<file path="config.mk">
export PLATFORM = asap7
export DESIGN_NAME = avalon_ddr_port_arbiter_flat
export DESIGN_NICKNAME = d
export VERILOG_FILES = /design/src/rtl/avalon_ddr_port_arbiter_if.sv /design/src/rtl/avalon_ddr_port_arbiter.sv /design/src/flat_wrapper.sv
export SDC_FILE = /design/constraint.sdc
export NUM_CORES = 1
export LEC_CHECK = 0
export BUFFER_PORTS_ARGS = -buffer_cell BUFx2_ASAP7_75t_R
export CORE_AREA = 1 1 29.7 29.9
export CORNER = BC
export DETAILED_ROUTE_END_ITERATION = 10
export DIE_AREA = 0 0 30.7 30.9
export SYNTH_ARGS = -nofsm -noshare
export SYNTH_HDL_FRONTEND = slang
export SYNTH_SLANG_ARGS = --single-unit
</file>
<file path="constraint.sdc">
# times in ps, capacitances in fF
create_clock -name iCLK -period 710 [get_ports iCLK]
set_clock_uncertainty 20 [all_clocks]
set_input_delay 35.5 -clock iCLK [delete_from_list [all_inputs] [get_ports iCLK]]
set_output_delay 35.5 -clock iCLK [all_outputs]
set_load 0.5 [all_outputs]
</file>
<file path="src/rtl/avalon_ddr_port_arbiter_if.sv">
// Avalon-MM burst port bundle; used for both requester ports and the controller side.
interface avalon_ddr_port_arbiter_if #(
  parameter int unsigned ADDR_W = 26,
  parameter int unsigned DATA_W = 128
);
  logic [ADDR_W-1:0] address;
  logic [DATA_W-1:0] writedata;
  logic              read;
  logic              write;
  logic              burstbegin;
  logic [7:0]        size;
  logic              waitrequest;
  logic              readdatavalid;
  logic [DATA_W-1:0] readdata;

  // Command issuer: drives commands, receives stalls and return data.
  modport master (
    output address, writedata, read, write, burstbegin, size,
    input  waitrequest, readdatavalid, readdata
  );

  // Command receiver: accepts commands, returns stalls and data.
  modport slave (
    input  address, writedata, read, write, burstbegin, size,
    output waitrequest, readdatavalid, readdata
  );
endinterface

</file>
<file path="src/rtl/avalon_ddr_port_arbiter.sv">
// Two-port round-robin, burst-locked arbiter in front of the DDR3 controller
// Avalon-MM port, with an in-order tag FIFO steering read returns.
module avalon_ddr_port_arbiter #(
  parameter int unsigned ADDR_W    = 26,
  parameter int unsigned DATA_W    = 128,
  parameter int unsigned TAG_DEPTH = 16
) (
  input  logic                       iCLK,
  input  logic                       iRST_n,
  avalon_ddr_port_arbiter_if.slave   m0,
  avalon_ddr_port_arbiter_if.slave   m1,
  avalon_ddr_port_arbiter_if.master  avl,
  output logic [$clog2(TAG_DEPTH):0] rd_outstanding,
  output logic                       arb_error
);

  localparam int unsigned PTR_W  = $clog2(TAG_DEPTH);
  localparam int unsigned CNT_W  = PTR_W + 1;
  localparam int unsigned SIZE_W = 8;

  typedef enum logic {ARB, XFER} state_t;

  typedef struct packed {
    logic              port;
    logic [SIZE_W-1:0] size;
  } tag_t;

  state_t            state;
  logic              gnt;
  logic              last_gnt;
  logic [SIZE_W-1:0] wbeat;
  logic [SIZE_W-1:0] rbeat;

  tag_t              tags [TAG_DEPTH];
  logic [PTR_W-1:0]  wr_ptr;
  logic [PTR_W-1:0]  rd_ptr;
  logic [CNT_W-1:0]  count;

  logic [ADDR_W-1:0] g_address;
  logic [DATA_W-1:0] g_writedata;
  logic              g_read;
  logic              g_write;
  logic              g_burstbegin;
  logic [SIZE_W-1:0] g_size;
  logic [SIZE_W-1:0] g_size_eff;

  logic              in_xfer;
  logic              full;
  logic              empty;
  logic              elig0;
  logic              elig1;
  logic              pick;
  logic              wr_acc;
  logic              rd_acc;
  logic              push;
  logic              pop;
  tag_t              head;

  // Select the granted requester's command signals.
  always_comb begin
    g_address    = m0.address;
    g_writedata  = m0.writedata;
    g_read       = m0.read;
    g_write      = m0.write;
    g_burstbegin = m0.burstbegin;
    g_size       = m0.size;
    if (gnt) begin
      g_address    = m1.address;
      g_writedata  = m1.writedata;
      g_read       = m1.read;
      g_write      = m1.write;
      g_burstbegin = m1.burstbegin;
      g_size       = m1.size;
    end
  end

  // A zero burst length is treated as a single beat.
  assign g_size_eff = (g_size == '0) ? SIZE_W'(1) : g_size;

  assign in_xfer = (state == XFER);
  assign full    = (count == CNT_W'(TAG_DEPTH));
  assign empty   = (count == '0);

  // Reads need a free tag slot; writes never stall on the FIFO.
  assign elig0 = m0.write | (m0.read & ~full);
  assign elig1 = m1.write | (m1.read & ~full);
  assign pick  = (elig0 & elig1) ? ~last_gnt : elig1;

  // Controller command path; write wins when a requester drives both.
  assign avl.address    = in_xfer ? g_address : '0;
  assign avl.writedata  = in_xfer ? g_writedata : '0;
  assign avl.read       = in_xfer & g_read & ~g_write;
  assign avl.write      = in_xfer & g_write;
  assign avl.burstbegin = in_xfer & g_burstbegin;
  assign avl.size       = in_xfer ? g_size : '0;

  assign m0.waitrequest = ~(in_xfer & ~gnt) | avl.waitrequest;
  assign m1.waitrequest = ~(in_xfer &  gnt) | avl.waitrequest;

  assign wr_acc = avl.write & ~avl.waitrequest;
  assign rd_acc = avl.read  & ~avl.waitrequest;

  // Return path: data fans out, valid follows the oldest outstanding tag.
  assign head             = tags[rd_ptr];
  assign push             = rd_acc;
  assign pop              = avl.readdatavalid & ~empty & (rbeat == head.size - SIZE_W'(1));
  assign m0.readdata      = avl.readdata;
  assign m1.readdata      = avl.readdata;
  assign m0.readdatavalid = avl.readdatavalid & ~empty & ~head.port;
  assign m1.readdatavalid = avl.readdatavalid & ~empty &  head.port;
  assign rd_outstanding   = count;

  // Grant FSM: arbitrate, then hold the grant for a write burst or one read command.
  always_ff @(posedge iCLK or negedge iRST_n) begin
    if (!iRST_n) begin
      state    <= ARB;
      gnt      <= 1'b0;
      last_gnt <= 1'b1;
      wbeat    <= '0;
    end else if (state == ARB) begin
      if (elig0 | elig1) begin
        gnt   <= pick;
        state <= XFER;
      end
    end else begin
      if (wr_acc) begin
        if (wbeat == g_size_eff - SIZE_W'(1)) begin
          wbeat    <= '0;
          last_gnt <= gnt;
          state    <= ARB;
        end else begin
          wbeat <= wbeat + SIZE_W'(1);
        end
      end else if (rd_acc) begin
        last_gnt <= gnt;
        state    <= ARB;
      end
    end
  end

  // Tag storage; validity is tracked by the pointers and count.
  always_ff @(posedge iCLK) begin
    if (push) begin
      tags[wr_ptr] <= '{port: gnt, size: g_size_eff};
    end
  end

  // Tag FIFO pointers, return beat counter and sticky orphan-return flag.
  always_ff @(posedge iCLK or negedge iRST_n) begin
    if (!iRST_n) begin
      wr_ptr    <= '0;
      rd_ptr    <= '0;
      count     <= '0;
      rbeat     <= '0;
      arb_error <= 1'b0;
    end else begin
      if (push) begin
        wr_ptr <= wr_ptr + PTR_W'(1);
      end
      if (avl.readdatavalid) begin
        if (empty) begin
          arb_error <= 1'b1;
        end else if (pop) begin
          rbeat  <= '0;
          rd_ptr <= rd_ptr + PTR_W'(1);
        end else begin
          rbeat <= rbeat + SIZE_W'(1);
        end
      end
      if (push & ~pop) begin
        count <= count + CNT_W'(1);
      end else if (pop & ~push) begin
        count <= count - CNT_W'(1);
      end
    end
  end

endmodule

</file>
<file path="src/flat_wrapper.sv">
// flat-port wrapper written by rule: the top's interface ports become plain ports
module avalon_ddr_port_arbiter_flat 
#(
  parameter int unsigned ADDR_W    = 26,
  parameter int unsigned DATA_W    = 128,
  parameter int unsigned TAG_DEPTH = 16
)
  (iCLK, iRST_n, rd_outstanding, arb_error, m0_address, m0_writedata, m0_read, m0_write, m0_burstbegin, m0_size, m0_waitrequest, m0_readdatavalid, m0_readdata, m1_address, m1_writedata, m1_read, m1_write, m1_burstbegin, m1_size, m1_waitrequest, m1_readdatavalid, m1_readdata, avl_address, avl_writedata, avl_read, avl_write, avl_burstbegin, avl_size, avl_waitrequest, avl_readdatavalid, avl_readdata);
  avalon_ddr_port_arbiter_if #(.ADDR_W(ADDR_W), .DATA_W(DATA_W)) m0_i ();
  avalon_ddr_port_arbiter_if #(.ADDR_W(ADDR_W), .DATA_W(DATA_W)) m1_i ();
  avalon_ddr_port_arbiter_if #(.ADDR_W(ADDR_W), .DATA_W(DATA_W)) avl_i ();
  input  logic iCLK;
  input  logic iRST_n;
  output logic [$clog2(TAG_DEPTH):0] rd_outstanding;
  output logic arb_error;
  input wire logic [$bits(m0_i.address)-1:0] m0_address;
  input wire logic [$bits(m0_i.writedata)-1:0] m0_writedata;
  input wire logic [$bits(m0_i.read)-1:0] m0_read;
  input wire logic [$bits(m0_i.write)-1:0] m0_write;
  input wire logic [$bits(m0_i.burstbegin)-1:0] m0_burstbegin;
  input wire logic [$bits(m0_i.size)-1:0] m0_size;
  output wire logic [$bits(m0_i.waitrequest)-1:0] m0_waitrequest;
  output wire logic [$bits(m0_i.readdatavalid)-1:0] m0_readdatavalid;
  output wire logic [$bits(m0_i.readdata)-1:0] m0_readdata;
  input wire logic [$bits(m1_i.address)-1:0] m1_address;
  input wire logic [$bits(m1_i.writedata)-1:0] m1_writedata;
  input wire logic [$bits(m1_i.read)-1:0] m1_read;
  input wire logic [$bits(m1_i.write)-1:0] m1_write;
  input wire logic [$bits(m1_i.burstbegin)-1:0] m1_burstbegin;
  input wire logic [$bits(m1_i.size)-1:0] m1_size;
  output wire logic [$bits(m1_i.waitrequest)-1:0] m1_waitrequest;
  output wire logic [$bits(m1_i.readdatavalid)-1:0] m1_readdatavalid;
  output wire logic [$bits(m1_i.readdata)-1:0] m1_readdata;
  output wire logic [$bits(avl_i.address)-1:0] avl_address;
  output wire logic [$bits(avl_i.writedata)-1:0] avl_writedata;
  output wire logic [$bits(avl_i.read)-1:0] avl_read;
  output wire logic [$bits(avl_i.write)-1:0] avl_write;
  output wire logic [$bits(avl_i.burstbegin)-1:0] avl_burstbegin;
  output wire logic [$bits(avl_i.size)-1:0] avl_size;
  input wire logic [$bits(avl_i.waitrequest)-1:0] avl_waitrequest;
  input wire logic [$bits(avl_i.readdatavalid)-1:0] avl_readdatavalid;
  input wire logic [$bits(avl_i.readdata)-1:0] avl_readdata;
  assign m0_i.address = m0_address;
  assign m0_i.writedata = m0_writedata;
  assign m0_i.read = m0_read;
  assign m0_i.write = m0_write;
  assign m0_i.burstbegin = m0_burstbegin;
  assign m0_i.size = m0_size;
  assign m0_waitrequest = m0_i.waitrequest;
  assign m0_readdatavalid = m0_i.readdatavalid;
  assign m0_readdata = m0_i.readdata;
  assign m1_i.address = m1_address;
  assign m1_i.writedata = m1_writedata;
  assign m1_i.read = m1_read;
  assign m1_i.write = m1_write;
  assign m1_i.burstbegin = m1_burstbegin;
  assign m1_i.size = m1_size;
  assign m1_waitrequest = m1_i.waitrequest;
  assign m1_readdatavalid = m1_i.readdatavalid;
  assign m1_readdata = m1_i.readdata;
  assign avl_address = avl_i.address;
  assign avl_writedata = avl_i.writedata;
  assign avl_read = avl_i.read;
  assign avl_write = avl_i.write;
  assign avl_burstbegin = avl_i.burstbegin;
  assign avl_size = avl_i.size;
  assign avl_i.waitrequest = avl_waitrequest;
  assign avl_i.readdatavalid = avl_readdatavalid;
  assign avl_i.readdata = avl_readdata;
  avalon_ddr_port_arbiter #(.ADDR_W(ADDR_W), .DATA_W(DATA_W), .TAG_DEPTH(TAG_DEPTH)) u_core (.iCLK(iCLK), .iRST_n(iRST_n), .m0(m0_i), .m1(m1_i), .avl(avl_i), .rd_outstanding(rd_outstanding), .arb_error(arb_error));
endmodule
</file>
==> metrics, run 1 <==
Final Hold Vio Count 0; Clock Tree Root BUFx8; post-synthesis sequential area ratio 0.269; worst slew pin tran between 200 and 250 ps; CP Launch Type flop; Max-Cap Viols 0; CTS sink cnt 177; data required time of the worst path around 740 ps; post-route ant nets 0; GRT Residual Overflow 0; H-tree Lvls 4; synth unique cells 39; Worst VDD drop 0.00357 V; final cycle utilization of the critical path 0.849; DRT iter0 DRCs approximately 380; # nets final approximately 2.5k; Worst Reg2Reg Path Length in Cells 14; worst hold endpoint u_core.in_xfer; status finished, final reports clean; synthesized area per cell around 0.11 um^2; largest area contributor in the netlist DFFHQNx1; DR WL/cell ~4 um; Worst R2R Start u_core.rd_ptr[0]; All-Layer GR Usage 0.112; worst slack at placement between 150 and 200 ps; Die Span Y 30.9 um; DR vias/cell 7.39; reg2reg end u_core.rd_outstanding[2]; Comb pwr share 0.570; DRC violations left 0; P&R area growth vs syn 13.4%; Max Buffers Root-to-Sink 2; share of cells above drive strength 1 0.571; Core Area slightly above 800 um^2; Final Worst Setup Slack approximately 110 ps; total wire length 9190 um; Leak approximately 150 nW; RD Place Congestion 0.649; Int Power between 1.5 and 2 mW; Worst EP arrival roughly 630 ps; M2 GRT Util 0.232; CTS tree built; RSZ-0062 raised after global routing false; # IOs between 800 and 900; Synth area leaders DFFHQNx1 (21%), AND2x2 (15%), BUFx2 (14%); register bit total from synthesis ~180; switching portion of total power 0.353; setup violators final 0; via count about 17k; worst-skew pair later-pin latency slightly above 60 ps; global-route wire length before repair approximately 12,000 um; Fin Setup TNS 0 ps; Rel. slew slack 0.305; Final Slew Violations 0; GR Util M3 0.168; Reg clk slew, reported paths approximately 11 ps; f_max approximately 1.7 GHz; critical path class flop to flop; cts repair resizes 0; Synthesis Warnings 1; # port buffers between 500 and 600; clock share of power 0.145; PwrDens 13,300 nW/um^2; # diodes 0; Final HPWL DP between 7000 and 8000 um; Starting Density 0.247; # fillers about 3.9k; largest net degree at the start of global routing approximately 120; die width just over 30 um; kind of end point of the critical path flop; M4 Use GR 0.113; Top Usage Layer GRT M2; Main synth FF type DFFHQNx1; critical path fanouts, max between 60 and 70; top cell type's share of synthesized area 0.207; postcts setup bufs 0; Worst Hold Class input port to flop; Flop pwr share 0.285; Num CTS Buffers 17; Placement Rows roughly 110; DIE AREA approximately 950 um^2; Hold Path Origin m1_read; Worst Hold Depth 4; First-pass DRT Iterations 4; NetSw roughly 1.1 mW; Cell Area, Synth around 200 um^2; reg2reg setup slack approximately 110 ps; Post-Synthesis Cells 1,869; asr flop ratio synth 0.186; number of global-route vias before repair roughly 15k; crit path time final 603 ps
==> through the flow <==
stage / instance area, um^2 / std cells / hold WS (ps) / util / total power [mW]
global placement: 220 / 2286 / 24.0 / 0.269 / 2.60
finish: 230 / 2332 / 6.08 / 0.280 / 3.05
CTS: 230 / 2331 / 2.10 / 0.280 / 3.04
floorplan: 204 / 1901 / -10.3 / - / 2.26
global route: 230 / 2332 / 4.85 / 0.280 / 3.15
detailed placement: 220 / 2286 / 23.8 / 0.269 / 2.60
==> power by group through the flow <==
stage          Clock (mW)  Sequential [mW]  Combinational, mW
5_1_grt             0.456            0.882               1.81
3_3_place_gp            0            0.884               1.72
3_5_place_dp            0            0.880               1.72
2_1_floorplan           0            0.843               1.42
6_report            0.442            0.871               1.74
4_1_cts             0.445            0.871               1.73
==> synth_stat cells, types with 3 or more instances <==
| cell | n |
|---|---|
| AND2x2 | 357 |
| AND3x1 | 30 |
| AND4x1 | 13 |
| AO21x1 | 191 |
| AO22x1 | 5 |
| AO33x2 | 4 |
| AOI211x1 | 3 |
| AOI21x1 | 6 |
| AOI22x1 | 5 |
| BUFx2 | 390 |
| BUFx3 | 4 |
| DFFASRHQNx1 | 33 |
| DFFHQNx1 | 144 |
| INVx1 | 79 |
| NAND2x1 | 233 |
| NOR2x1 | 8 |
| NOR3x1 | 6 |
| OA211x2 | 50 |
| OA21x2 | 154 |
| OAI21x1 | 14 |
| OR2x2 | 22 |
| OR3x1 | 48 |
| OR4x1 | 23 |
| OR5x1 | 9 |
| XNOR2x2 | 13 |
| XOR2x2 | 9 |
==> layout by cell type, fill, tap and decap left out, types with 13 or more instances in the layout <==
master / synthesis / routed
BUFx2: 390 / 523
AND2x2: 357 / 357
NAND2x1: 233 / 233
AO21x1: 191 / 191
OA21x2: 154 / 154
DFFHQNx1: 144 / 144
INVx1: 79 / 77
OA211x2: 50 / 50
OR3x1: 48 / 48
DFFASRHQNx1: 33 / 33
TIEHIx1: 1 / 33
AND3x1: 30 / 30
OR4x1: 23 / 23
OR2x2: 22 / 22
BUFx16f: 0 / 17
OAI21x1: 14 / 14
AND4x1: 13 / 13
XNOR2x2: 13 / 13
==> state kept, by name, summed over array words and instances (netlist names) <==
name,count
u_core.tags,144
u_core.rbeat,8
u_core.wbeat,8
u_core.rd_outstanding,5
u_core.rd_ptr,4
u_core.wr_ptr,4
u_core.arb_error,1
u_core.gnt,1
u_core.in_xfer,1
u_core.last_gnt,1
==> timing repair <==
| item | CTS | global route |
|---|---|---|
| setup endpoints to repair | 0 | 0 |
| hold buffers | 13 | 0 |
| endpoints found under the hold margin | 36 | 0 |
==> critical path, stage by stage (launching register included) <==
cell,delay (ps)
DFFASRHQNx1,51
BUFx3,34
OA211x2,74
OR3x1,21
AND3x1,19
OR5x1,46
OR3x1,29
AND4x1,14
OR4x1,43
AO21x1,27
FAx1,35
FAx1,64
OR3x1,16
AO22x1,15
AND3x1,17
==> final cells by class <==
class / instances / area, um^2 / area share
clock buffers: 22 / 6.30 / 0.0274
inverters: 80 / 3.59 / 0.0156
clock inverters: 10 / 1.92 / 0.00837
tie cells: 33 / 1.44 / 0.00628
flip-flops and latches: 177 / 54.5 / 0.237
repair buffers: 530 / 39.1 / 0.170
multi-input cells: 1214 / 115 / 0.501
well taps: 266 / 7.76 / 0.0337
==> logic make-up after synthesis <==
family | after synthesis | share of synthesized area
AOI/OAI and AO/OA | 440 | 0.219
other | 1 | 0.000216
DFF | 177 | 0.269
xor gates and xnor gates | 22 | 0.0174
and+or+nand+nor | 750 | 0.330
adders and majority gates | 2 | 0.00201
buffers and inverters | 477 | 0.162
==> routing by layer <==
metal	wire length, um	up-vias
M7	1	-
M4	1880	525
M1	-	6183
M3	3270	1388
M2	3250	8885
M5	572	232
M6	221	10
==> worst max-delay path by stage <==
stage,start,end,slack [ps],depth (start not counted)
floorplan,u_core.rd_ptr[0],u_core.rd_outstanding[2],230,17
global placement,u_core.rd_ptr[0],u_core.rd_outstanding[2],155,14
detailed placement,u_core.rd_ptr[0],u_core.rd_outstanding[2],153,14
CTS,u_core.rd_ptr[0],u_core.rd_outstanding[2],148,14
global route,u_core.rd_ptr[0],u_core.rd_outstanding[2],106,14
finish,u_core.rd_ptr[0],u_core.rd_outstanding[2],107,14
No activity file was read; power rests on OpenSTA's default activity.
==> run 2, diff against run 1 <==
ABC_AREA = 1   (was default)
CORE_AREA = 1 1 29.9 30.1   (was 1 1 29.7 29.9)
DIE_AREA = 0 0 30.9 31.1   (was 0 0 30.7 30.9)
clock period = 600 ps   (was 710 ps; I/O delays follow)
==> metrics, run 2 <==
status finished, final reports clean (unchanged); Cell Area, Synth 195 um^2 (was 203 um^2); most numerous cell in the Yosys netlist BUFx2 (unchanged); Synth area leaders DFFHQNx1 (22%), BUFx2 (13%), AO22x1 (11%) (was DFFHQNx1 (21%), AND2x2 (15%), BUFx2 (14%)); DIE AREA 961 um^2 (was 949 um^2); final cycle utilization of the critical path 0.941 (was 0.849); synthesized area per cell 0.115 um^2 (was 0.108 um^2); asr flop ratio synth 0.186 (unchanged); largest net degree at the start of global routing 157 (was 121); # nets final 2,402 (was 2,517); Worst Reg2Reg Path Length in Cells 20 (was 14); Final HPWL DP 8930 um (was 7650 um); RSZ-0062 raised after global routing false (unchanged); data required time of the worst path 624 ps (was 736 ps); PwrDens 17,300 nW/um^2 (was 13,300 nW/um^2); Placed Cells 2,165 (was 2,286); DR WL M4 1820 um (was 1880 um); CTS tree built (unchanged); Cell Count, Final, Fillers Out 2,218 (was 2,332); worst slew pin tran 264 ps (was 222 ps); Placement Rows 107 (was 106); synth unique cells 41 (was 39); Worst Hold Depth 5 (was 4); total wire length 10,300 um (was 9190 um); most frequent cells after synthesis BUFx2 (337), AO22x1 (158), INVx1 (158) (was BUFx2 (390), AND2x2 (357), NAND2x1 (233)); crit path from u_core.rd_ptr[0] (unchanged); delay-heaviest family, CP simple AND/OR/NAND/NOR gates (unchanged); global-route wire length before repair 12,900 um (was 11,900 um); CTS sink cnt 177 (unchanged); share of cells above drive strength 1 0.371 (was 0.571); commonest non-fill, non-tap cell in the layout BUFx2 (unchanged); M2 Wirelength 3780 um (was 3250 um); largest register by flop count u_core.tags (unchanged); Die Span Y 31.1 um (was 30.9 um); Num CTS Buffers 17 (unchanged); Rel. slew slack 0.174 (was 0.305); commonest cells after routing, fill and taps aside BUFx2 (530), INVx1 (158), AO22x1 (158) (was BUFx2 (523), AND2x2 (357), NAND2x1 (233)); top cell type's share of synthesized area 0.216 (was 0.207); DR WL/cell 4.63 um (was 3.94 um); WP depth 20 (was 14); post-route ant nets 0 (unchanged); Leak 131 nW (was 153 nW); crit path capture u_core.rd_outstanding[3] (was u_core.rd_outstanding[2]); f_max 1.77 GHz (was 1.66 GHz); Final Slew Violations 0 (unchanged); setup violators final 0 (unchanged); worst slack at placement 88.1 ps (was 153 ps); Starting Density 0.234 (was 0.247); Main synth FF type DFFHQNx1 (unchanged); # diodes 0 (unchanged); Final Worst Setup Slack 35.2 ps (was 107 ps); via count 16.8k (was 17.2k); die width 30.9 um (was 30.7 um); Max-Cap Viols 0 (unchanged); Clock Tree Root BUFx8 (unchanged); reg2reg setup slack 35 ps (was 107 ps); routed wl M3 3130 um (was 3270 um); Fin Setup TNS 0 ps (unchanged); Worst Hold Class input port to flop (unchanged); Top Registers u_core.tags: 144 flops, u_core.rbeat: 8 flops, u_core.wbeat: 8 flops (unchanged); crit path time final 565 ps (was 603 ps); RD Place Congestion 0.748 (was 0.649); Final Hold Vio Count 0 (unchanged); post-synthesis sequential area ratio 0.280 (was 0.269); DRT iter0 DRCs 376 (unchanged); reg2reg end u_core.rd_outstanding[3] (was u_core.rd_outstanding[2]); CP cell instances BUFx6f -> BUFx3 -> OR2x2 -> AOI21x1 -> OAI21x1 -> AOI21x1 -> NOR2x2 -> INVx3 -> NOR2x2 -> NAND3x2 -> XOR2x2 -> AOI21x1 -> NAND2x1 -> OAI21x1 -> FAx1 -> FAx1 -> XNOR2x2 -> NOR2x1 -> AOI21x1 -> NOR2x2 (was BUFx3 -> OA211x2 -> OR3x1 -> AND3x1 -> OR5x1 -> OR3x1 -> AND4x1 -> OR4x1 -> AO21x1 -> FAx1 -> FAx1 -> OR3x1 -> AO22x1 -> AND3x1); GRT Residual Overflow 0 (unchanged); number of global-route vias before repair 14.3k (was 14.7k); max reg flops 144 (unchanged); Worst R2R Start u_core.rd_ptr[0] (unchanged); H-tree Lvls 4 (unchanged); DR vias/cell 7.57 (was 7.39); All-Layer GR Usage 0.124 (was 0.112); Max Buffers Root-to-Sink 2 (unchanged); kind of end point of the critical path flop (unchanged); cell mode on critical path AOI21x1 (was OR3x1); P&R area growth vs syn 15.3% (was 13.4%); CP max-delay cell BUFx3 (was OA211x2); largest area contributor in the netlist DFFHQNx1 (unchanged); register bit total from synthesis 177 (unchanged); DRC violations left 0 (unchanged); Core Area 833 um^2 (was 821 um^2); First-pass DRT Iterations 4 (unchanged); # IOs 893 (unchanged); Post-Synthesis Cells 1,700 (was 1,869); WHS 3.09 ps (was 6.08 ps); Worst EP arrival 588 ps (was 628 ps); Reg clk slew, reported paths 11 ps (about the same); Synthesis Warnings 1 (unchanged); critical path class flop to flop (unchanged); CP Launch Type flop (unchanged); # port buffers 508 (unchanged); worst-skew pair later-pin latency 62 ps (was 61 ps); critical path fanouts, max 55 (was 68); Worst VDD drop 0.00642 V (was 0.00357 V); Worst path max stage delay 58 ps (was 74 ps); Crit path buffers/inverters 3 (was 1)
==> run 2: routing by layer <==
metal / GRT usage / vias up / share of wire
M1: - / 5830 / -
M2: 0.262 / 8828 / 0.37
M3: 0.159 / 1300 / 0.30
M4: 0.101 / 636 / 0.18
M5: 0.0962 / 191 / 0.13
M6: 0.0237 / 4 / 0.019
M7: 0.00203 / - / 0.0019
==> run 2: area by class of cell <==
| cell class | count | area (um^2) |
|---|---|---|
| flip-flops and latches | 177 | 54.5 |
| well taps | 268 | 7.81 |
| fillers | 3950 | 608 |
| inverters | 168 | 7.57 |
| clock inverters | 7 | 0.685 |
| clock buffers | 24 | 7.12 |
| tie cells | 33 | 1.44 |
| multi-input cells | 993 | 105 |
| repair buffers | 548 | 40.5 |
==> run 2: repair_timing <==
item,in CTS,in global routing
gates resized for setup,0,0
endpoints found under the hold margin,42,0
setup endpoints to repair,0,0
setup buffers,0,0
hold buffers,22,0
==> run 2: metrics by stage <==
| step | total power, mW | utilization | area, um^2 |
|---|---|---|---|
| 6_report | 3.89 | 0.270 | 225 |
| 5_1_grt | 3.99 | 0.270 | 225 |
| 4_1_cts | 3.86 | 0.270 | 225 |
| 3_5_place_dp | 3.31 | 0.258 | 215 |
| 3_3_place_gp | 3.31 | 0.258 | 215 |
| 2_1_floorplan | 2.85 | - | 196 |
==> run 2: worst register-to-register path, stage by stage, from the launching register on <==
cell and delay (ps):
DFFASRHQNx1 54, BUFx6f 27, BUFx3 110, OR2x2 34, AOI21x1 10, OAI21x1 9
AOI21x1 16, NOR2x2 23, INVx3 14, NOR2x2 19, NAND3x2 24, XOR2x2 26
AOI21x1 10, NAND2x1 8, OAI21x1 22, FAx1 35, FAx1 28, XNOR2x2 31
NOR2x1 10, AOI21x1 11, NOR2x2 8
==> run 2: how the worst min path moves through the flow <==
stage	from	endpoint	slack [ps]
finish	avl_readdatavalid	u_core.rbeat[2]	3
CTS	m1_size[2]	u_core.tags[0][2]	2
global placement	u_core.rd_outstanding[1]	u_core.rd_outstanding[1]	21
global route	avl_readdatavalid	u_core.rbeat[0]	2
detailed placement	u_core.rd_outstanding[1]	u_core.rd_outstanding[1]	21
floorplan	iRST_n	u_core.last_gnt	-16
==> run 2: cells by family after synthesis <==
group	share of synthesized area
adders and majority gates	0.00210
xor gates and xnor gates	0.0183
buffers and inverters	0.182
DFF	0.280
AOI/OAI and AO/OA	0.293
other	0.000224
and+or+nand+nor	0.225
==> run 2: power breakdown <==
part / internal, mW / switching [mW]
combinational: 1.06 / 1.33
clock: 0.348 / 0.202
sequential: 0.783 / 0.164
total: 2.19 / 1.70
==> run 3, diff against run 2 <==
clock period = 495 ps   (was 600 ps; I/O delays follow)
==> metrics, run 3 (synthesis gave the netlist of run 2 again) <==
cell mode on critical path NOR2x1 (was AOI21x1); max reg flops 144 (unchanged); FF/Latch Area 54.5 um^2 (unchanged); delay-heaviest family, CP simple AND/OR/NAND/NOR gates (unchanged); critical path fanouts, max 53 (was 55); WHS 0.820 ps (was 3.09 ps); Int Power 2.72 mW (was 2.19 mW); H-tree Lvls 4 (unchanged); worst-skew pair later-pin latency 62 ps (about the same); # IOs 893 (unchanged); crit path from u_core.rd_ptr[0] (unchanged); status finished, final reports clean (unchanged); CP max-delay cell DFFASRHQNx1 (was BUFx3); Comb pwr share 0.617 (was 0.615); Final Slew Violations 0 (unchanged); Placement Cell Area 216 um^2 (was 215 um^2); CP Launch Type flop (unchanged); setup violators final 0 (unchanged); Top Registers u_core.tags: 144 flops, u_core.rbeat: 8 flops, u_core.wbeat: 8 flops (unchanged); Worst VDD drop 0.00710 V (was 0.00642 V); Flop pwr share 0.240 (was 0.244); Worst Hold Class input port to async pin (was input port to flop); CP cell instances BUFx24 -> BUFx6f -> AND2x2 -> AOI211x1 -> OAI21x1 -> NOR2x1 -> NOR2x2 -> NAND2x2 -> NOR2x1 -> NAND3x2 -> XOR2x2 -> AOI21x1 -> NAND2x1 -> OAI21x1 -> FAx1 -> FAx1 -> XNOR2x2 -> NOR2x1 -> AOI21x1 -> NOR2x2 (was BUFx6f -> BUFx3 -> OR2x2 -> AOI21x1 -> OAI21x1 -> AOI21x1 -> NOR2x2 -> INVx3 -> NOR2x2 -> NAND3x2 -> XOR2x2 -> AOI21x1 -> NAND2x1 -> OAI21x1 -> FAx1 -> FAx1 -> XNOR2x2 -> NOR2x1 -> AOI21x1 -> NOR2x2); f_max 2.09 GHz (was 1.77 GHz); Max Buffers Root-to-Sink 2 (unchanged); # port buffers 508 (unchanged); Multi-input gate area 105 um^2 (unchanged); worst slew pin tran 315 ps (was 264 ps); Worst EP arrival 504 ps (was 588 ps); Final Hold Vio Count 0 (unchanged); global-route wire length before repair 13,000 um (was 12,900 um); PwrDens 21,000 nW/um^2 (was 17,300 nW/um^2); final cycle utilization of the critical path 0.969 (was 0.941); largest register by flop count u_core.tags (unchanged); kind of end point of the critical path flop (unchanged); Cell Count, Final, Fillers Out 2,238 (was 2,218); Rel. slew slack 0.0156 (was 0.174); # nets final 2,421 (was 2,402); reg2reg end u_core.rd_outstanding[3] (unchanged); RD Place Congestion 0.776 (was 0.748); share of cells above drive strength 1 0.377 (was 0.371); commonest non-fill, non-tap cell in the layout BUFx2 (unchanged); Placement Rows 107 (unchanged); Num CTS Buffers 17 (unchanged); All-Layer GR Usage 0.124 (about the same); Crit path buffers/inverters 2 (was 3); total wire length 10,300 um (about the same); First-pass DRT Iterations 3 (was 4); Clock Tree Root BUFx8 (unchanged); data required time of the worst path 520 ps (was 624 ps); via count 16.7k (was 16.8k); Core Area 833 um^2 (unchanged); GRT Residual Overflow 0 (unchanged); post-route ant nets 0 (unchanged); Max-Cap Viols 0 (unchanged); switching portion of total power 0.432 (was 0.436); # fillers 3,987 (was 3,950); # diodes 0 (unchanged); NetSw 2.07 mW (was 1.70 mW); CTS tree built (unchanged); DR vias/cell 7.45 (was 7.57); final core utilization 0.273 (was 0.270); CTS sink cnt 177 (unchanged); Worst path max stage delay 53 ps (was 58 ps); Leak 135 nW (was 131 nW); largest net degree at the start of global routing 157 (unchanged); DIE AREA 961 um^2 (unchanged); Placed Cells 2,171 (was 2,165); critical path class flop to flop (unchanged); DR WL/cell 4.59 um (was 4.63 um); Worst R2R Start u_core.rd_ptr[0] (unchanged); P&R area growth vs syn 16.6% (was 15.3%); clock share of power 0.143 (was 0.142); reg2reg setup slack 15 ps (was 35 ps); number of global-route vias before repair 14.6k (was 14.3k); DRC violations left 0 (unchanged); design area 227 um^2 (was 225 um^2); Starting Density 0.234 (unchanged); crit path time final 480 ps (was 565 ps); Die Span Y 31.1 um (unchanged); Fin Setup TNS 0 ps (unchanged); Worst Reg2Reg Path Length in Cells 20 (unchanged); DRT iter0 DRCs 262 (was 376); die width 30.9 um (unchanged); Reg clk slew, reported paths 12 ps (was 11 ps); commonest cells after routing, fill and taps aside BUFx2 (532), INVx1 (158), AO22x1 (158) (was BUFx2 (530), INVx1 (158), AO22x1 (158)); Final HPWL DP 8990 um (was 8930 um)
[run 3: power groups by stage]
| stage | Combinational [mW] | Clock, mW | Sequential (mW) |
|---|---|---|---|
| 2_1_floorplan | 2.34 | 0 | 1.12 |
| 3_3_place_gp | 2.86 | 0 | 1.16 |
| 3_5_place_dp | 2.87 | 0 | 1.16 |
| 4_1_cts | 2.89 | 0.689 | 1.15 |
| 5_1_grt | 3.06 | 0.704 | 1.16 |
| 6_report | 2.95 | 0.685 | 1.15 |
[run 3: metrics by stage]
step           power, mW  setup slack [ps]
6_report            4.78              15.5
5_1_grt             4.92            -0.935
4_1_cts             4.72              6.89
3_5_place_dp        4.03             -1.24
3_3_place_gp        4.02              4.05
2_1_floorplan       3.46              51.3
[run 3: cell type report]
cell class                      instances  area share
Tap cell                              268      0.0344
Sequential cell                       177       0.240
Clock inverter                          7     0.00276
Clock buffer                           25      0.0327
Multi-Input combinational cell        993       0.462
Inverter                              168      0.0334
Tie cell                               33     0.00636
Timing Repair Buffer                  567       0.188
[run 3: metal layers]
metal	vias up	routed length [um]	GRT usage
M6	10	225	0.0257
M1	5867	-	-
M3	1316	3170	0.159
M5	188	1300	0.0948
M7	-	21	0.00203
M2	8656	3560	0.248
M4	646	2000	0.117
[run 3: what timing repair did]
action,CTS,global route
gates cloned,0,0
hold buffers,24,0
setup buffers,2,9
gates resized for setup,0,1
endpoints found under the hold margin,43,0
setup endpoints to repair,1,2
pin swaps,0,1
[run 3: how the worst max path moves through the flow]
stage | cells after the start | endpoint | slack, ps
after floorplan | 22 | u_core.rd_outstanding[3] | 51
after global placement | 20 | u_core.rd_outstanding[3] | 4
after detailed placement | 20 | u_core.rd_outstanding[3] | -1
after CTS | 21 | u_core.rd_outstanding[3] | 7
after global routing | 21 | u_core.rd_outstanding[3] | -0.9
final | 20 | u_core.rd_outstanding[3] | 15
[run 3: worst min-delay path: stages]
cell	delay, ps
BUFx2	10
BUFx2	12
BUFx2	12
BUFx2	48
